$ cat config.mk
export PLATFORM = ihp-sg13g2
export DESIGN_NAME = ppu_sprite_eval
export DESIGN_NICKNAME = d
export VERILOG_FILES = /design/src/rtl/ppu_pkg.sv /design/src/rtl/ppu_sprite_range_cmp.sv /design/src/rtl/ppu_sprite_eval.sv
export SDC_FILE = /design/constraint.sdc
export NUM_CORES = 1
export LEC_CHECK = 0
export BUFFER_PORTS_ARGS = -buffer_cell sg13g2_buf_2
export CORE_ASPECT_RATIO = 1.1
export CORE_MARGIN = 22
export CORE_UTILIZATION = 40
export CTS_CLUSTER_SIZE = 7
export DETAILED_ROUTE_END_ITERATION = 8
export SLEW_MARGIN = 30
export SYNTH_ARGS = -nofsm -noshare
export SYNTH_HDL_FRONTEND = slang
export SYNTH_SLANG_ARGS = --single-unit
$ cat constraint.sdc
create_clock -name clk -period 4.3 [get_ports clk]
set_clock_uncertainty 0.1 [all_clocks]
set_input_delay 0.43 -clock clk [delete_from_list [all_inputs] [get_ports clk]]
set_output_delay 0.43 -clock clk [all_outputs]
set_load 0.1 [all_outputs]
$ cat src/rtl/ppu_pkg.sv
// Shared PPU types and timing constants.
// Contents:
//   sprite_eval_state_t  - sprite evaluation FSM states
//   dot constants        - CLEAR_END, EVAL_START, EVAL_END, OAMADDR_CLR_START/END
//   line constants       - LAST_VISIBLE, PRERENDER
//   sizing constants     - SEC_OAM_BYTES, MAX_SPRITES, SEC_OAM_FILL
package ppu_pkg;

    typedef enum logic [2:0] {
        StIdle,
        StClear,
        StEvalY,
        StEvalCopy,
        StEvalOvf,
        StDone
    } sprite_eval_state_t;

    localparam logic [8:0] CLEAR_END         = 9'd64;
    localparam logic [8:0] EVAL_START        = 9'd65;
    localparam logic [8:0] EVAL_END          = 9'd256;
    localparam logic [8:0] OAMADDR_CLR_START = 9'd257;
    localparam logic [8:0] OAMADDR_CLR_END   = 9'd320;

    localparam logic [8:0] LAST_VISIBLE      = 9'd239;
    localparam logic [8:0] PRERENDER         = 9'd261;

    localparam logic [5:0] SEC_OAM_BYTES     = 6'd32;
    localparam logic [3:0] MAX_SPRITES       = 4'd8;
    localparam logic [7:0] SEC_OAM_FILL      = 8'hFF;

endpackage

$ cat src/rtl/ppu_sprite_range_cmp.sv
// Sprite vertical in-range test.
// Ports:
//   y        in  8 : sprite Y byte from OAM
//   scanline in  8 : low byte of the current scanline
//   height   in  5 : sprite height, 8 or 16
//   in_range out 1 : scanline falls within [y, y + height)
module ppu_sprite_range_cmp
    import ppu_pkg::*;
(
    input  logic [7:0] y,
    input  logic [7:0] scanline,
    input  logic [4:0] height,
    output logic       in_range
);

    logic [8:0] diff;

    // 9-bit unsigned difference: scanlines above the sprite wrap to a large value.
    always_comb begin
        diff     = {1'b0, scanline} - {1'b0, y};
        in_range = diff < {4'b0, height};
    end

endmodule

$ cat src/rtl/ppu_sprite_eval.sv
// Sprite evaluation engine: clears secondary OAM, scans primary OAM for sprites on
// the current line, copies up to eight of them, and flags overflow (with the 2C02
// diagonal-scan behaviour).
// Ports:
//   clk, rst_n           : dot clock, async active-low reset
//   rendering_en         : BG or sprite rendering enabled
//   sprite_16            : 8x16 sprite mode
//   scanline, dot        : current raster position
//   oamaddr_in           : OAMADDR, sampled as the scan start
//   oam_raddr/oam_rdata  : primary OAM read port (async read)
//   sec_oam_*            : secondary OAM write port
//   oamaddr_clear        : force OAMADDR to 0 during sprite fetches
//   sprite_overflow_set  : one-dot pulse setting PPUSTATUS overflow
//   sprite_count         : sprites found for the next line
//   sprite0_next         : sprite 0 sits in secondary slot 0 for the next line
module ppu_sprite_eval
    import ppu_pkg::*;
(
    input  logic       clk,
    input  logic       rst_n,
    input  logic       rendering_en,
    input  logic       sprite_16,
    input  logic [8:0] scanline,
    input  logic [8:0] dot,
    input  logic [7:0] oamaddr_in,
    output logic [7:0] oam_raddr,
    input  logic [7:0] oam_rdata,
    output logic [4:0] sec_oam_waddr,
    output logic [7:0] sec_oam_wdata,
    output logic       sec_oam_we,
    output logic       oamaddr_clear,
    output logic       sprite_overflow_set,
    output logic [3:0] sprite_count,
    output logic       sprite0_next
);

    localparam logic [4:0] PTR_MAX = 5'(SEC_OAM_BYTES - 6'd1);

    sprite_eval_state_t state_q;
    logic [5:0] n_q;
    logic [1:0] m_q;
    logic [3:0] cnt_q;
    logic [4:0] ptr_q;
    logic       spr0_q;
    logic       first_q;
    logic [7:0] byte_q;

    logic       odd_dot;
    logic       eval_line;
    logic       in_eval;
    logic       in_range;
    logic       n_wrap;
    logic [4:0] ptr_inc;
    logic [4:0] height;

    assign odd_dot   = dot[0];
    assign eval_line = scanline <= LAST_VISIBLE;
    assign in_eval   = (state_q == StEvalY) || (state_q == StEvalCopy) || (state_q == StEvalOvf);
    assign n_wrap    = n_q == 6'd63;
    assign ptr_inc   = (ptr_q == PTR_MAX) ? ptr_q : ptr_q + 5'd1;
    assign height    = sprite_16 ? 5'd16 : 5'd8;
    assign oam_raddr = {n_q, m_q};

    ppu_sprite_range_cmp u_range_cmp (
        .y        (byte_q),
        .scanline (scanline[7:0]),
        .height   (height),
        .in_range (in_range)
    );

    always_comb begin
        sec_oam_we    = 1'b0;
        sec_oam_waddr = '0;
        sec_oam_wdata = SEC_OAM_FILL;
        case (state_q)
            StClear: begin
                if (!odd_dot && dot >= 9'd2 && dot <= CLEAR_END) begin
                    sec_oam_we    = 1'b1;
                    sec_oam_waddr = 5'(dot[6:1] - 6'd1);
                end
            end
            StEvalY, StEvalCopy: begin
                // Y bytes are only stored for sprites that are actually in range.
                if (!odd_dot && (state_q == StEvalCopy || in_range)) begin
                    sec_oam_we    = 1'b1;
                    sec_oam_waddr = ptr_q;
                    sec_oam_wdata = byte_q;
                end
            end
            default: ;
        endcase
        sec_oam_we = sec_oam_we & rendering_en;

        sprite_overflow_set = rendering_en && state_q == StEvalOvf && !odd_dot && in_range;
        oamaddr_clear       = rendering_en && dot >= OAMADDR_CLR_START
                              && dot <= OAMADDR_CLR_END && (eval_line || scanline == PRERENDER);
    end

    always_ff @(posedge clk or negedge rst_n) begin
        if (!rst_n) begin
            state_q      <= StIdle;
            n_q          <= '0;
            m_q          <= '0;
            cnt_q        <= '0;
            ptr_q        <= '0;
            spr0_q       <= 1'b0;
            first_q      <= 1'b0;
            byte_q       <= SEC_OAM_FILL;
            sprite_count <= '0;
            sprite0_next <= 1'b0;
        end else begin
            if (rendering_en && eval_line && dot == OAMADDR_CLR_START) begin
                sprite_count <= cnt_q;
                sprite0_next <= spr0_q;
            end

            if (in_eval && odd_dot) begin
                byte_q <= oam_rdata;
            end

            if (!rendering_en) begin
                state_q <= StIdle;
            end else if ((in_eval || state_q == StDone) && dot > EVAL_END) begin
                state_q <= StIdle;
            end else begin
                case (state_q)
                    StIdle: begin
                        if (dot == 9'd0 && eval_line) begin
                            state_q <= StClear;
                        end
                    end
                    StClear: begin
                        // Load on the last clear dot so the scan address is live at dot 65.
                        if (dot == EVAL_START - 9'd1) begin
                            n_q     <= oamaddr_in[7:2];
                            m_q     <= oamaddr_in[1:0];
                            cnt_q   <= '0;
                            ptr_q   <= '0;
                            spr0_q  <= 1'b0;
                            first_q <= 1'b1;
                            state_q <= StEvalY;
                        end
                    end
                    StEvalY: begin
                        if (!odd_dot) begin
                            first_q <= 1'b0;
                            if (in_range) begin
                                ptr_q   <= ptr_inc;
                                m_q     <= 2'd1;
                                state_q <= StEvalCopy;
                                if (first_q) begin
                                    spr0_q <= 1'b1;
                                end
                            end else begin
                                n_q <= n_q + 6'd1;
                                if (n_wrap) begin
                                    state_q <= StDone;
                                end
                            end
                        end
                    end
                    StEvalCopy: begin
                        if (!odd_dot) begin
                            ptr_q <= ptr_inc;
                            if (m_q == 2'd3) begin
                                m_q   <= 2'd0;
                                n_q   <= n_q + 6'd1;
                                cnt_q <= cnt_q + 4'd1;
                                if (n_wrap) begin
                                    state_q <= StDone;
                                end else if (cnt_q == MAX_SPRITES - 4'd1) begin
                                    state_q <= StEvalOvf;
                                end else begin
                                    state_q <= StEvalY;
                                end
                            end else begin
                                m_q <= m_q + 2'd1;
                            end
                        end
                    end
                    StEvalOvf: begin
                        // m advances alongside n without carrying: the diagonal-scan bug.
                        if (!odd_dot) begin
                            if (in_range) begin
                                state_q <= StDone;
                            end else begin
                                n_q <= n_q + 6'd1;
                                m_q <= m_q + 2'd1;
                                if (n_wrap) begin
                                    state_q <= StDone;
                                end
                            end
                        end
                    end
                    StDone: ;
                    default: state_q <= StIdle;
                endcase
            end
        end
    end

endmodule

# --- Yosys cells after proc, flatten, opt, wreduce, memory -nomap -nowiden ---
# Index checks and enable logic that the tools add are counted.
totals:
  output_inout_bits: 29
  latch_bits: 0
  ramBits: 0
  rom_bits: 0
  mem_count: 0
  elab_cells: 145
  regBits: 35
op_classes:
  magnitude_cmp: 7
  shift: 0
  n_div: 0
  mul: 0
  n_addsub: 6
  bitwise: 2
  muxes: 55
  reduce_logical: 36
  eq_ne: 29
op_table:
  columns: ["cell", "n"]
  rows:
  - ["5-bit 2-to-1 mux", 8]
  - ["3-bit 2-to-1 mux", 13]
  - ["6-bit 2-to-1 mux", 5]
  - ["7-bit AND reduction", 3]
  - ["9-bit == test (second input constant)", 2]
  - ["2-bit != test (second input constant)", 9]
  - ["3-bit one-hot mux with 6 select lines", 1]
  - ["6-bit one-hot mux with 3 select lines", 1]
  - ["8-bit 2-to-1 mux", 2]
  - ["5-bit one-hot mux with 3 select lines", 1]
  - ["1-bit logical AND", 14]
  - ["2-bit 2-to-1 mux", 7]
  - ["4-bit 2-to-1 mux", 3]
  - ["4-bit by 3-bit != test with 1-bit output (second input constant)", 3]
  - ["5-bit one-hot mux with 2 select lines", 1]
  - ["9-bit by 7-bit == test with 1-bit output (second input constant)", 1]
  - ["9-bit by 2-bit greater-or-equal comparator with 1-bit output (second input constant)", 1]
  - ["9-bit greater-or-equal comparator (second input constant)", 1]
  - ["9-bit > comparator (second input constant)", 1]
  - ["9-bit by 7-bit <= comparator with 1-bit output (second input constant)", 1]
  - ["9-bit by 8-bit <= comparator with 1-bit output (second input constant)", 1]
  - ["9-bit <= comparator (second input constant)", 1]
  - ["9-bit logical NOT", 1]
  - ["9-bit by 5-bit less-than comparator with 1-bit output", 1]
  - ["34 further kinds", 53]

# --- Longest topological paths before layout ---
# Gate-level depths: netlist (run 1).
depth:
  word_depth: 8
  mapped_depth: 11
  ltp_nobuf: 9

# --- Hierarchy ---
# From an unflattened synthesis (run 1), not the netlist that was laid out.
unflattened:
  cells_unflattened: 379
  hier_area_um2: 5048.8
by_module_without_submodules:
  columns: ["module", "cells_each", "seq_area_each_um2", "area_each_um2", "instances"]
  rows:
  - ["ppu_sprite_eval", 319, 1714.6, 4446.5, 1]
  - ["ppu_sprite_range_cmp", 60, 0.0, 602.4, 1]

# --- Worst setup path after synthesis (run 1) ---
# OpenSTA, ideal clock, no wires.
synth_path:
  path_type: "input to output"
  from: "input port dot[2]"
  to: "output port oamaddr_clear"
  n_path_buf: 0
  path_stages: 5
  path_slack_ps: 1480
  arrival_ps: 2290
  t_required_ps: 3770
  path_cell_list: "nor4_1 -> and2_1 -> nand2_1 -> xnor2_1 -> nor4_1"
synth_between:
  elab_chain_len: 4
synth_rtl:
  columns: ["item", "line", "text"]
  rows:
  - ["from (decl)", "ppu_sprite_eval.sv:24", "input logic [8:0] dot,"]
  - ["9-bit greater-or-equal comparator", "ppu_sprite_eval.sv:95", "oamaddr_clear = rendering_en && dot >= OAMADDR_CLR_START"]
  - ["1-bit logical AND", "ppu_sprite_eval.sv:95", null]
  - ["1-bit logical AND * (2 in series)", "ppu_sprite_eval.sv:96", "&& dot <= OAMADDR_CLR_END && (eval_line || scanline == PRERENDER);"]
  - ["to (decl)", "ppu_sprite_eval.sv:31", "output logic oamaddr_clear,"]
# Mark *: on every way between the ends. The rest lies on a longest branch, timed or not.

# --- Final worst setup path (run 1) ---
layout_path:
  from: "input port scanline[1]"
  to: "output port sec_oam_waddr[3]"
layout_between:
  elab_chain_len: 6
layout_rtl:
  columns: ["item", "line", "text"]
  rows:
  - ["from (decl)", "ppu_sprite_eval.sv:23", "input logic [8:0] scanline,"]
  - ["8-bit by 8-bit subtractor with 9-bit output", "ppu_sprite_range_cmp.sv:20", "diff = {1'b0, scanline} - {1'b0, y};"]
  - ["9-bit by 5-bit less-than comparator with 1-bit output", "ppu_sprite_range_cmp.sv:21", "in_range = diff < {4'b0, height};"]
  - ["1-bit logical OR", "ppu_sprite_eval.sv:84", "if (!odd_dot && (state_q == StEvalCopy || in_range)) begin"]
  - ["1-bit logical AND", "ppu_sprite_eval.sv:84", null]
  - ["5-bit 2-to-1 mux", "ppu_sprite_eval.sv:84", null]
  - ["5-bit one-hot mux with 2 select lines", "ppu_sprite_eval.sv:75", "case (state_q)"]
  - ["to (decl)", "ppu_sprite_eval.sv:28", "output logic [4:0] sec_oam_waddr,"]
# No other way between the ends.

==> impl_metrics.json, run 1 <==
{
  "postCtsSetupBuffers": 0,
  "drc": 0,
  "cp_data_required_time_ps": 3770,
  "crit_chain": "buf_2, nand2_2, a221oi_1, buf_1, o21ai_1, o21ai_1, nand4_1, a221oi_1, o21ai_1, nor2_2, buf_1, a21o_1, buf_2",
  "cts.htree.levels": 3,
  "fp.dieArea_sq_um": 23400,
  "cts_resized": 0,
  "synth.distinct_cells": 31,
  "layout_commonest_cell": "sg13g2_buf_2",
  "clock_path_buffers": 2,
  "antenna_violating_nets_post_route": 0,
  "num_tap_cells": 0,
  "syn-mean-instance-area_sq_um": 13.4,
  "worst-r2r-cell-count": 11,
  "slowest_stage": "sg13g2_a221oi_1",
  "period_minus_slack_ps": 3300,
  "track_usage": 0.0671,
  "worst_path_largest_cell_delay_ps": 320,
  "netlist_area_sq_um": 4750,
  "startpoint": "scanline[1]",
  "postSynthCellCount": 356,
  "minimum_setup_slack_after_placement_ps": 1010,
  "cpMostUsedCell": "sg13g2_o21ai_1",
  "setup_total_negative_slack_ps": 0,
  "grt_start_max_net_pins": 9,
  "hold_path_depth": 2,
  "synth_comb_area_leader": "simple AND/OR/NAND/NOR gates",
  "worstHoldEndpoint": "sprite0_next",
  "drt_first_pass_iters": 4,
  "grt_remaining_overflow": 0,
  "maxCapViolCount": 0,
  "finalWeightedCongestion": 0.505,
  "max_clock_freq_ghz": 0.303,
  "numPlacedInstances": 425,
  "worstPathMaxFanout": 8,
  "antennaDiodeCount": 0,
  "num-nets-final": 474,
  "p_leak_nw": 407,
  "setup.worst_path.end_class": "output port",
  "crit_reg_reg_startpoint": "byte_q[1]",
  "route.vias.total": 2764,
  "hold_buffers": 0,
  "drt-vias-per-instance": 6.30,
  "ys_ff_latch": 35,
  "max-vdd-ir-drop_v": 0.00135,
  "sequential_area_share_after_synthesis": 0.361,
  "hold_start": "sprite0_next",
  "post-route-util": 0.468,
  "fin_crit_sh": 0.766,
  "synth_compound_gate_area_share": 0.214,
  "fin_ws_ps": 1000,
  "synthesis.nets": 394,
  "power-per-cell-area_nw_per_um2": 122,
  "tritoncts.num_buffers": 9,
  "cts_tree": "built",
  "timing.slew.headroom": 0.846,
  "die_width_microns": 148,
  "post_synth_mux_area_share": 0.0382,
  "io-pin-count": 67,
  "totalWireLength_microns": 11200,
  "buffer_ports.inserted": 66,
  "worstReg2RegEnd": "n_q[4]",
  "clock_latency_ps": 230,
  "fp.dieH_microns": 158,
  "path_class": "in -> out",
  "yosysWarnings": 1,
  "wire_per_inst_microns": 25.6,
  "dp_hpwl_microns": 8970,
  "number_of_max_fanout_violations_in_the_final_report": 0,
  "first_global_vias": 2706,
  "setup_violations": 0,
  "floorplan.initialDensity": 0.404,
  "worst-endpoint-arrival_ps": 2770,
  "xor_and_xnor_area_share_after_synthesis": 0.0244,
  "clkSinkCount": 35,
  "num_rows": 30,
  "synthesis_to_finish_area_growth_pct": 15.7,
  "min-delay-path-class": "reg -> reg",
  "finish.cell_count_without_fillers": 439,
  "wire_length_of_the_first_global_routing_pass_microns": 17500,
  "post_synth_and_or_nand_nor_area_fraction": 0.304,
  "drt_iter0_markers": 176,
  "outcome": "finished, final reports clean",
  "layout_common_cells": "sg13g2_buf_2, sg13g2_nor2_1, sg13g2_o21ai_1, sg13g2_nand2_1, sg13g2_dfrbpq_1",
  "clk_pin_slew_worst_setup_hold_paths_ps": 40,
  "finalHoldViolations": 0,
  "cts-root-buf": "sg13g2_buf_4",
  "grt_antenna_before_repair": 0,
  "critical_path.startpoint_type": "input pin",
  "drive_above_1_share": 0.180,
  "r2r_setup_slack_ps": 1890,
  "coreArea_sq_um": 11800,
  "finalMaxSlewViolations": 0,
  "worst-slew-pin-transition_ps": 387,
  "rsz0062_at_grt": "false"
}
-- report_power, final --
group	switching [mW]	internal (mW)	total (mW)
sequential	0.00387	0.441	0.445
clock	0.0824	0.0802	0.163
combinational	0.0418	0.0229	0.0647
total	0.128	0.544	0.673
-- synth_stat cells --
library cell / number / share of area
sg13g2_a21oi_1: 26 / 0.050
sg13g2_and3_1: 3 / 0.0080
sg13g2_nand3_1: 12 / 0.023
sg13g2_buf_2: 1 / 0.0019
sg13g2_inv_4: 1 / 0.0023
sg13g2_mux2_1: 10 / 0.038
sg13g2_nand3b_1: 4 / 0.011
sg13g2_or4_1: 5 / 0.015
sg13g2_nor2b_1: 6 / 0.011
sg13g2_nand2_1: 36 / 0.055
sg13g2_nand2b_1: 13 / 0.025
sg13g2_a22oi_1: 5 / 0.011
sg13g2_buf_1: 11 / 0.017
sg13g2_nor4_1: 9 / 0.021
sg13g2_and2_1: 9 / 0.017
sg13g2_a21o_1: 15 / 0.040
sg13g2_a221oi_1: 11 / 0.034
sg13g2_nor2_1: 42 / 0.064
sg13g2_nor2_2: 1 / 0.0023
sg13g2_nand2_2: 1 / 0.0023
sg13g2_buf_8: 1 / 0.0050
sg13g2_nor3_1: 13 / 0.025
sg13g2_nand4_1: 5 / 0.011
sg13g2_a21oi_2: 1 / 0.0031
sg13g2_dfrbpq_1: 35 / 0.36
sg13g2_xor2_1: 3 / 0.0092
sg13g2_buf_4: 2 / 0.0061
sg13g2_inv_1: 23 / 0.026
sg13g2_xnor2_1: 5 / 0.015
sg13g2_o21ai_1: 40 / 0.076
sg13g2_or2_1: 7 / 0.013
-- how the worst max path moves through the flow --
stage	end	slack [ps]	cells past startpoint
finish	sec_oam_waddr[3]	1000	13
global route	sec_oam_waddr[4]	720	12
CTS	sec_oam_waddr[0]	1000	13
detailed placement	sec_oam_waddr[0]	1010	13
global placement	sec_oam_waddr[3]	1240	13
floorplan	oamaddr_clear	1480	5
-- routing by layer --
| layer | wire length, microns | share of wire | GRT usage | vias up |
|---|---|---|---|---|
| Metal1 | - | - | - | 1439 |
| Metal2 | 6330 | 0.56 | 0.192 | 1225 |
| Metal3 | 4410 | 0.39 | 0.0884 | 100 |
| Metal4 | 492 | 0.044 | 0.00265 | 0 |
| Metal5 | 0 | 0 | 0 | - |
-- per-stage QoR --
step / hold slack, ps / total power [mW] / area (sq um)
detailed placement: 178 / 0.515 / 5340
global route: 208 / 0.696 / 5500
floorplan: 168 / 0.485 / 4750
CTS: 190 / 0.678 / 5500
finish: 192 / 0.673 / 5500
global placement: 173 / 0.514 / 5340
-- cell families (layout without fill, tap and decap cells) --
| group | Yosys count | after routing |
|---|---|---|
| multiplexers | 10 | 10 |
| XOR/XNOR | 8 | 8 |
| AND/OR/NAND/NOR | 166 | 166 |
| flip-flops | 35 | 35 |
| buffers and inverters | 39 | 122 |
| AO/OA/AOI/OAI | 98 | 98 |
-- cell type report --
| type | count | area, sq um |
|---|---|---|
| Clock buffer | 9 | 131 |
| Clock inverter | 5 | 27.2 |
| Fill cell | 752 | 6260 |
| Inverter | 24 | 136 |
| Multi-Input combinational cell | 282 | 2760 |
| Sequential cell | 35 | 1710 |
| Timing Repair Buffer | 84 | 729 |
-- state kept, by name (all words and copies together), names as in the netlist, 2 cells and up --
| name | flops |
|---|---|
| m_q | 2 |
| byte_q | 8 |
| n_q | 6 |
| cnt_q | 4 |
| state_q | 3 |
| sprite_count | 4 |
| ptr_q | 5 |
-- critical path: cells and delay by family --
kind / cells / cell delay [ps]
buffers and inverters: 4 / 680
and+or+nand+nor: 3 / 410
AOI/OAI and AO/OA: 6 / 1230
Note: power is estimated with default switching activity, not from simulation.
==> run 2, diff against run 1 <==
clock period = 3.4 ns   (was 4.3 ns; I/O delays follow)
==> impl_metrics.json, run 2 (synthesized netlist as in run 1, its figures left out) <==
{
  "clock_latency_ps": 220,
  "coreArea_sq_um": 11800,
  "antenna_violating_nets_post_route": 0,
  "antennaDiodeCount": 0,
  "drt_first_pass_iters": 4,
  "hold_buffers": 0,
  "finish.cell_count_without_fillers": 438,
  "fin_ws_ps": 437,
  "finalHoldViolations": 0,
  "worstReg2RegEnd": "m_q[1]",
  "crit_reg_reg_startpoint": "byte_q[1]",
  "largest-register": "byte_q",
  "dp_hpwl_microns": 8820,
  "critPathTopFamily": "compound AO/OA/AOI/OAI gates",
  "timing.critical_path.depth": 12,
  "setup_total_negative_slack_ps": 0,
  "drc": 0,
  "setup_violations": 0,
  "drive_above_1_share": 0.180,
  "finalMaxSlewViolations": 0,
  "fill_cells": 757,
  "setup.worst_path.end_class": "output port",
  "layout_commonest_cell": "sg13g2_buf_2",
  "critPathBufInv": 3,
  "finalPower_mw": 0.847,
  "rsz0062_at_grt": "false",
  "timing.slew.headroom": 0.838,
  "wire_length_of_the_first_global_routing_pass_microns": 17100,
  "track_usage": 0.0652,
  "min-delay-path-class": "in -> reg",
  "startpoint": "byte_q[1]",
  "minimum_setup_slack_after_placement_ps": 471,
  "wl_metal3_microns": 4380,
  "critical_path.startpoint_type": "register",
  "grt_remaining_overflow": 0,
  "num-nets-final": 473,
  "first_global_vias": 2639,
  "layout_common_cells": "sg13g2_buf_2, sg13g2_nor2_1, sg13g2_o21ai_1, sg13g2_nand2_1, sg13g2_dfrbpq_1",
  "max-vdd-ir-drop_v": 0.00258,
  "crit_chain": "nand2_2, a221oi_1, buf_1, or2_1, a21oi_1, or4_1, a221oi_1, o21ai_1, nor2_2, buf_1, a21o_1, buf_2",
  "layout_top_registers": "byte_q x8, n_q x6, ptr_q x5",
  "period_minus_slack_ps": 2960,
  "worst_path_largest_cell_delay_ps": 290,
  "num_rows": 30,
  "buffer_ports.inserted": 66,
  "r2r_setup_slack_ps": 1170,
  "worst-r2r-cell-count": 11,
  "wl_metal2_microns": 6090,
  "num_tap_cells": 0,
  "synthesis_to_finish_area_growth_pct": 15.5,
  "cts.htree.levels": 3,
  "cts_resized": 0,
  "grt_antenna_before_repair": 0,
  "fp.dieH_microns": 158,
  "drt_iter0_markers": 126,
  "numPlacedInstances": 424,
  "wire_per_inst_microns": 25.0,
  "floorplan.initialDensity": 0.404,
  "cp_data_required_time_ps": 2960,
  "cts-root-buf": "sg13g2_buf_4",
  "largest_reg_flops": 8,
  "clock_path_buffers": 2,
  "worstPathMaxFanout": 8,
  "fp.dieArea_sq_um": 23400,
  "route.vias.total": 2782,
  "postCtsSetupBuffers": 0,
  "metal4_wirelength_microns": 486,
  "worst_setup_path_endpoint": "sec_oam_waddr[4]",
  "hold_path_depth": 2,
  "fin_crit_sh": 0.871,
  "io-pin-count": 67,
  "max_clock_freq_ghz": 0.338,
  "grt_start_max_net_pins": 9,
  "outcome": "finished, final reports clean",
  "tritoncts.num_buffers": 9,
  "power-per-cell-area_nw_per_um2": 154,
  "slowest_stage": "sg13g2_o21ai_1",
  "clkSinkCount": 35,
  "path_class": "reg -> out",
  "cts_tree": "built",
  "maxCapViolCount": 0,
  "number_of_max_fanout_violations_in_the_final_report": 0,
  "worst-slew-pin-transition_ps": 405,
  "finalWeightedCongestion": 0.503,
  "worst-endpoint-arrival_ps": 2520,
  "die_width_microns": 148,
  "p_leak_nw": 405,
  "totalWireLength_microns": 11000,
  "drt-vias-per-instance": 6.35,
  "clk_pin_slew_worst_setup_hold_paths_ps": 40
}
## run 2: changes by cell type in the layout (fill, tap and decap cells not counted), sizes merged
| cell | before | now |
|---|---|---|
| buf | 93 | 92 |
## run 2: worst reg2reg max path, stage by stage, from the launching register on
cell	delay [ps]
sg13g2_dfrbpq_1	230
sg13g2_nand2_2	60
sg13g2_a221oi_1	170
sg13g2_buf_1	190
sg13g2_or2_1	110
sg13g2_a21oi_1	60
sg13g2_or4_1	190
sg13g2_a221oi_1	230
sg13g2_buf_1	260
sg13g2_mux2_1	210
sg13g2_a21oi_2	110
sg13g2_mux2_1	180
## run 2: cell type report
cell class	instances	area [sq um]	share of cell area
Inverter	24	136	0.0248
Multi-Input combinational cell	282	2760	0.503
Clock inverter	5	27.2	0.00496
Timing Repair Buffer	83	722	0.131
Clock buffer	9	131	0.0238
Sequential cell	35	1710	0.312
## run 2: how the worst min path moves through the flow
stage / startpoint / end / slack [ps]
final: oam_rdata[3] / byte_q[3] / 150
after CTS: oam_rdata[3] / byte_q[3] / 130
after floorplan: spr0_q / spr0_q / 170
after detailed placement: sprite0_next / sprite0_next / 180
after global routing: oam_rdata[3] / byte_q[3] / 120
after global placement: sprite0_next / sprite0_next / 180
## run 2: power by group
part / switching (mW) / internal (mW)
logic: 0.0525 / 0.0290
clock network: 0.101 / 0.101
registers: 0.00492 / 0.558
## run 2: metal layers
layer / up-vias / GRT usage / share of wire
Metal1: 1441 / - / -
Metal2: 1256 / 0.188 / 0.56
Metal3: 85 / 0.0867 / 0.40
Metal4: 0 / 0 / 0.044
Metal5: - / 0 / 0
## run 2: metrics by stage
step / utilization / hold slack, ps / instance area (sq um)
after floorplan: - / 168 / 4750
after global placement: 0.454 / 176 / 5330
after detailed placement: 0.454 / 178 / 5330
after CTS: 0.467 / 134 / 5490
after global routing: 0.467 / 123 / 5490
final: 0.467 / 146 / 5490
==> run 3, diff against run 2 <==
CORE_ASPECT_RATIO = default   (was 1.1)
==> impl_metrics.json, run 3 (synthesized netlist as in run 1, its figures left out) <==
{
  "outcome": "finished, final reports clean",
  "hold_buffers": 0,
  "cts_resized": 0,
  "cts.htree.levels": 3,
  "path_class": "reg -> out",
  "io-pin-count": 67,
  "layout_common_cells": "sg13g2_buf_2, sg13g2_nor2_1, sg13g2_o21ai_1, sg13g2_nand2_1, sg13g2_dfrbpq_1",
  "finalPower_mw": 0.852,
  "grt_remaining_overflow": 0,
  "worst-slew-pin-transition_ps": 358,
  "die_width_microns": 153,
  "first_global_vias": 2683,
  "crit_chain": "inv_1, a221oi_1, buf_1, or2_1, a21oi_1, or4_1, a221oi_1, o21ai_1, nor2_2, buf_1, a21o_1, buf_2",
  "maxCapViolCount": 0,
  "worst-endpoint-arrival_ps": 2380,
  "hold_path_depth": 2,
  "clock_path_buffers": 2,
  "worst_path_largest_cell_delay_ps": 240,
  "antenna_violating_nets_post_route": 0,
  "hold_start": "oam_rdata[0]",
  "fin_worst_hold_slack_ps": 134,
  "finalWeightedCongestion": 0.527,
  "max-vdd-ir-drop_v": 0.00199,
  "fin_ws_ps": 583,
  "track_usage": 0.0628,
  "num_rows": 28,
  "p_leak_nw": 390,
  "antennaDiodeCount": 0,
  "drt_first_pass_iters": 4,
  "floorplan.initialDensity": 0.414,
  "clk_pin_slew_worst_setup_hold_paths_ps": 40,
  "fp.dieArea_sq_um": 23400,
  "max_clock_freq_ghz": 0.355,
  "fin_crit_sh": 0.829,
  "tritoncts.num_buffers": 9,
  "min-delay-path-class": "in -> reg",
  "num_tap_cells": 0,
  "coreArea_sq_um": 11500,
  "minimum_setup_slack_after_placement_ps": 651,
  "wire_per_inst_microns": 24.9,
  "cts-root-buf": "sg13g2_buf_4",
  "area_used_by_multi_input_combinational_logic_sq_um": 2760,
  "number_of_max_fanout_violations_in_the_final_report": 0,
  "totalWireLength_microns": 10900,
  "grt_antenna_before_repair": 0,
  "timing.slew.headroom": 0.857,
  "slowest_stage": "sg13g2_o21ai_1",
  "fp.dieH_microns": 153,
  "buffer_ports.inserted": 66,
  "worstReg2RegEnd": "n_q[1]",
  "fill_cells": 725,
  "period_minus_slack_ps": 2820,
  "clkSinkCount": 35,
  "synthesis_to_finish_area_growth_pct": 15.7,
  "layout_top_registers": "byte_q x8, n_q x6, ptr_q x5",
  "crit_reg_reg_startpoint": "byte_q[2]",
  "r2r_setup_slack_ps": 1180,
  "largest_reg_flops": 8,
  "setup_total_negative_slack_ps": 0,
  "dp_hpwl_microns": 8560,
  "wire_length_of_the_first_global_routing_pass_microns": 17000,
  "num-nets-final": 474,
  "cp_data_required_time_ps": 2960,
  "drt_iter0_markers": 151,
  "route.vias.total": 2777,
  "finalMaxSlewViolations": 0,
  "setup_violations": 0,
  "seqCellArea_sq_um": 1710,
  "worstHoldEndpoint": "byte_q[0]",
  "placed_cell_area_sq_um": 5340,
  "worstPathMaxFanout": 8,
  "power-per-cell-area_nw_per_um2": 155,
  "worst-r2r-cell-count": 12,
  "drt-vias-per-instance": 6.33,
  "postCtsSetupBuffers": 0,
  "drive_above_1_share": 0.180,
  "largest-register": "byte_q",
  "drc": 0,
  "grt_start_max_net_pins": 9,
  "rsz0062_at_grt": "false",
  "area_of_all_placed_cells_without_fillers_sq_um": 5500,
  "setup.worst_path.end_class": "output port",
  "layout_commonest_cell": "sg13g2_buf_2",
  "critical_path.startpoint_type": "register",
  "finalHoldViolations": 0,
  "clock_latency_ps": 230,
  "cts_tree": "built"
}
==> run 3: changes by cell type in the layout (fill, tap and decap cells not counted), sizes merged <==
cell,previous run,this run
buf,92,93
==> run 3: layout make-up <==
| cell class | count | share of cell area |
|---|---|---|
| clock inverter | 5 | 0.00495 |
| timing repair buffer | 84 | 0.133 |
| sequential | 35 | 0.312 |
| clock buffer | 9 | 0.0238 |
| inverter | 24 | 0.0247 |
| multi-input combinational | 282 | 0.502 |
==> run 3: per-stage QoR <==
step,instances,utilization
final,439,0.479
after global routing,439,0.479
after CTS,439,0.479
after detailed placement,425,0.465
after global placement,425,0.465
after floorplan,356,-
==> run 3: worst max-delay path by stage <==
stage	startpoint	end	slack, ps
3_3_place_gp	scanline[2]	sec_oam_waddr[1]	750
4_1_cts	byte_q[2]	sec_oam_waddr[2]	580
5_1_grt	byte_q[2]	sec_oam_waddr[2]	340
3_5_place_dp	scanline[0]	sec_oam_waddr[0]	650
2_1_floorplan	dot[2]	oamaddr_clear	760
6_report	byte_q[2]	sec_oam_waddr[2]	580
==> run 3: worst max-delay path: cells and delay by family (launching register included) <==
family,cells,cell delay [ps]
compound gates,5,750
buf+inv,4,660
simple gates,3,500
flops,1,230
==> run 3: report_power, final <==
part | internal [mW] | switching (mW)
Combinational | 0.0290 | 0.0527
Clock | 0.101 | 0.106
Sequential | 0.558 | 0.00476
Total | 0.688 | 0.164
==> run 3: metal layers <==
| metal | GRT usage | vias up | part of all wire | wire [microns] |
|---|---|---|---|---|
| Metal5 | 0 | - | 0 | 0 |
| Metal1 | - | 1444 | - | - |
| Metal3 | 0.0988 | 83 | 0.45 | 4860 |
| Metal2 | 0.157 | 1250 | 0.51 | 5580 |
| Metal4 | 0.00293 | 0 | 0.044 | 475 |
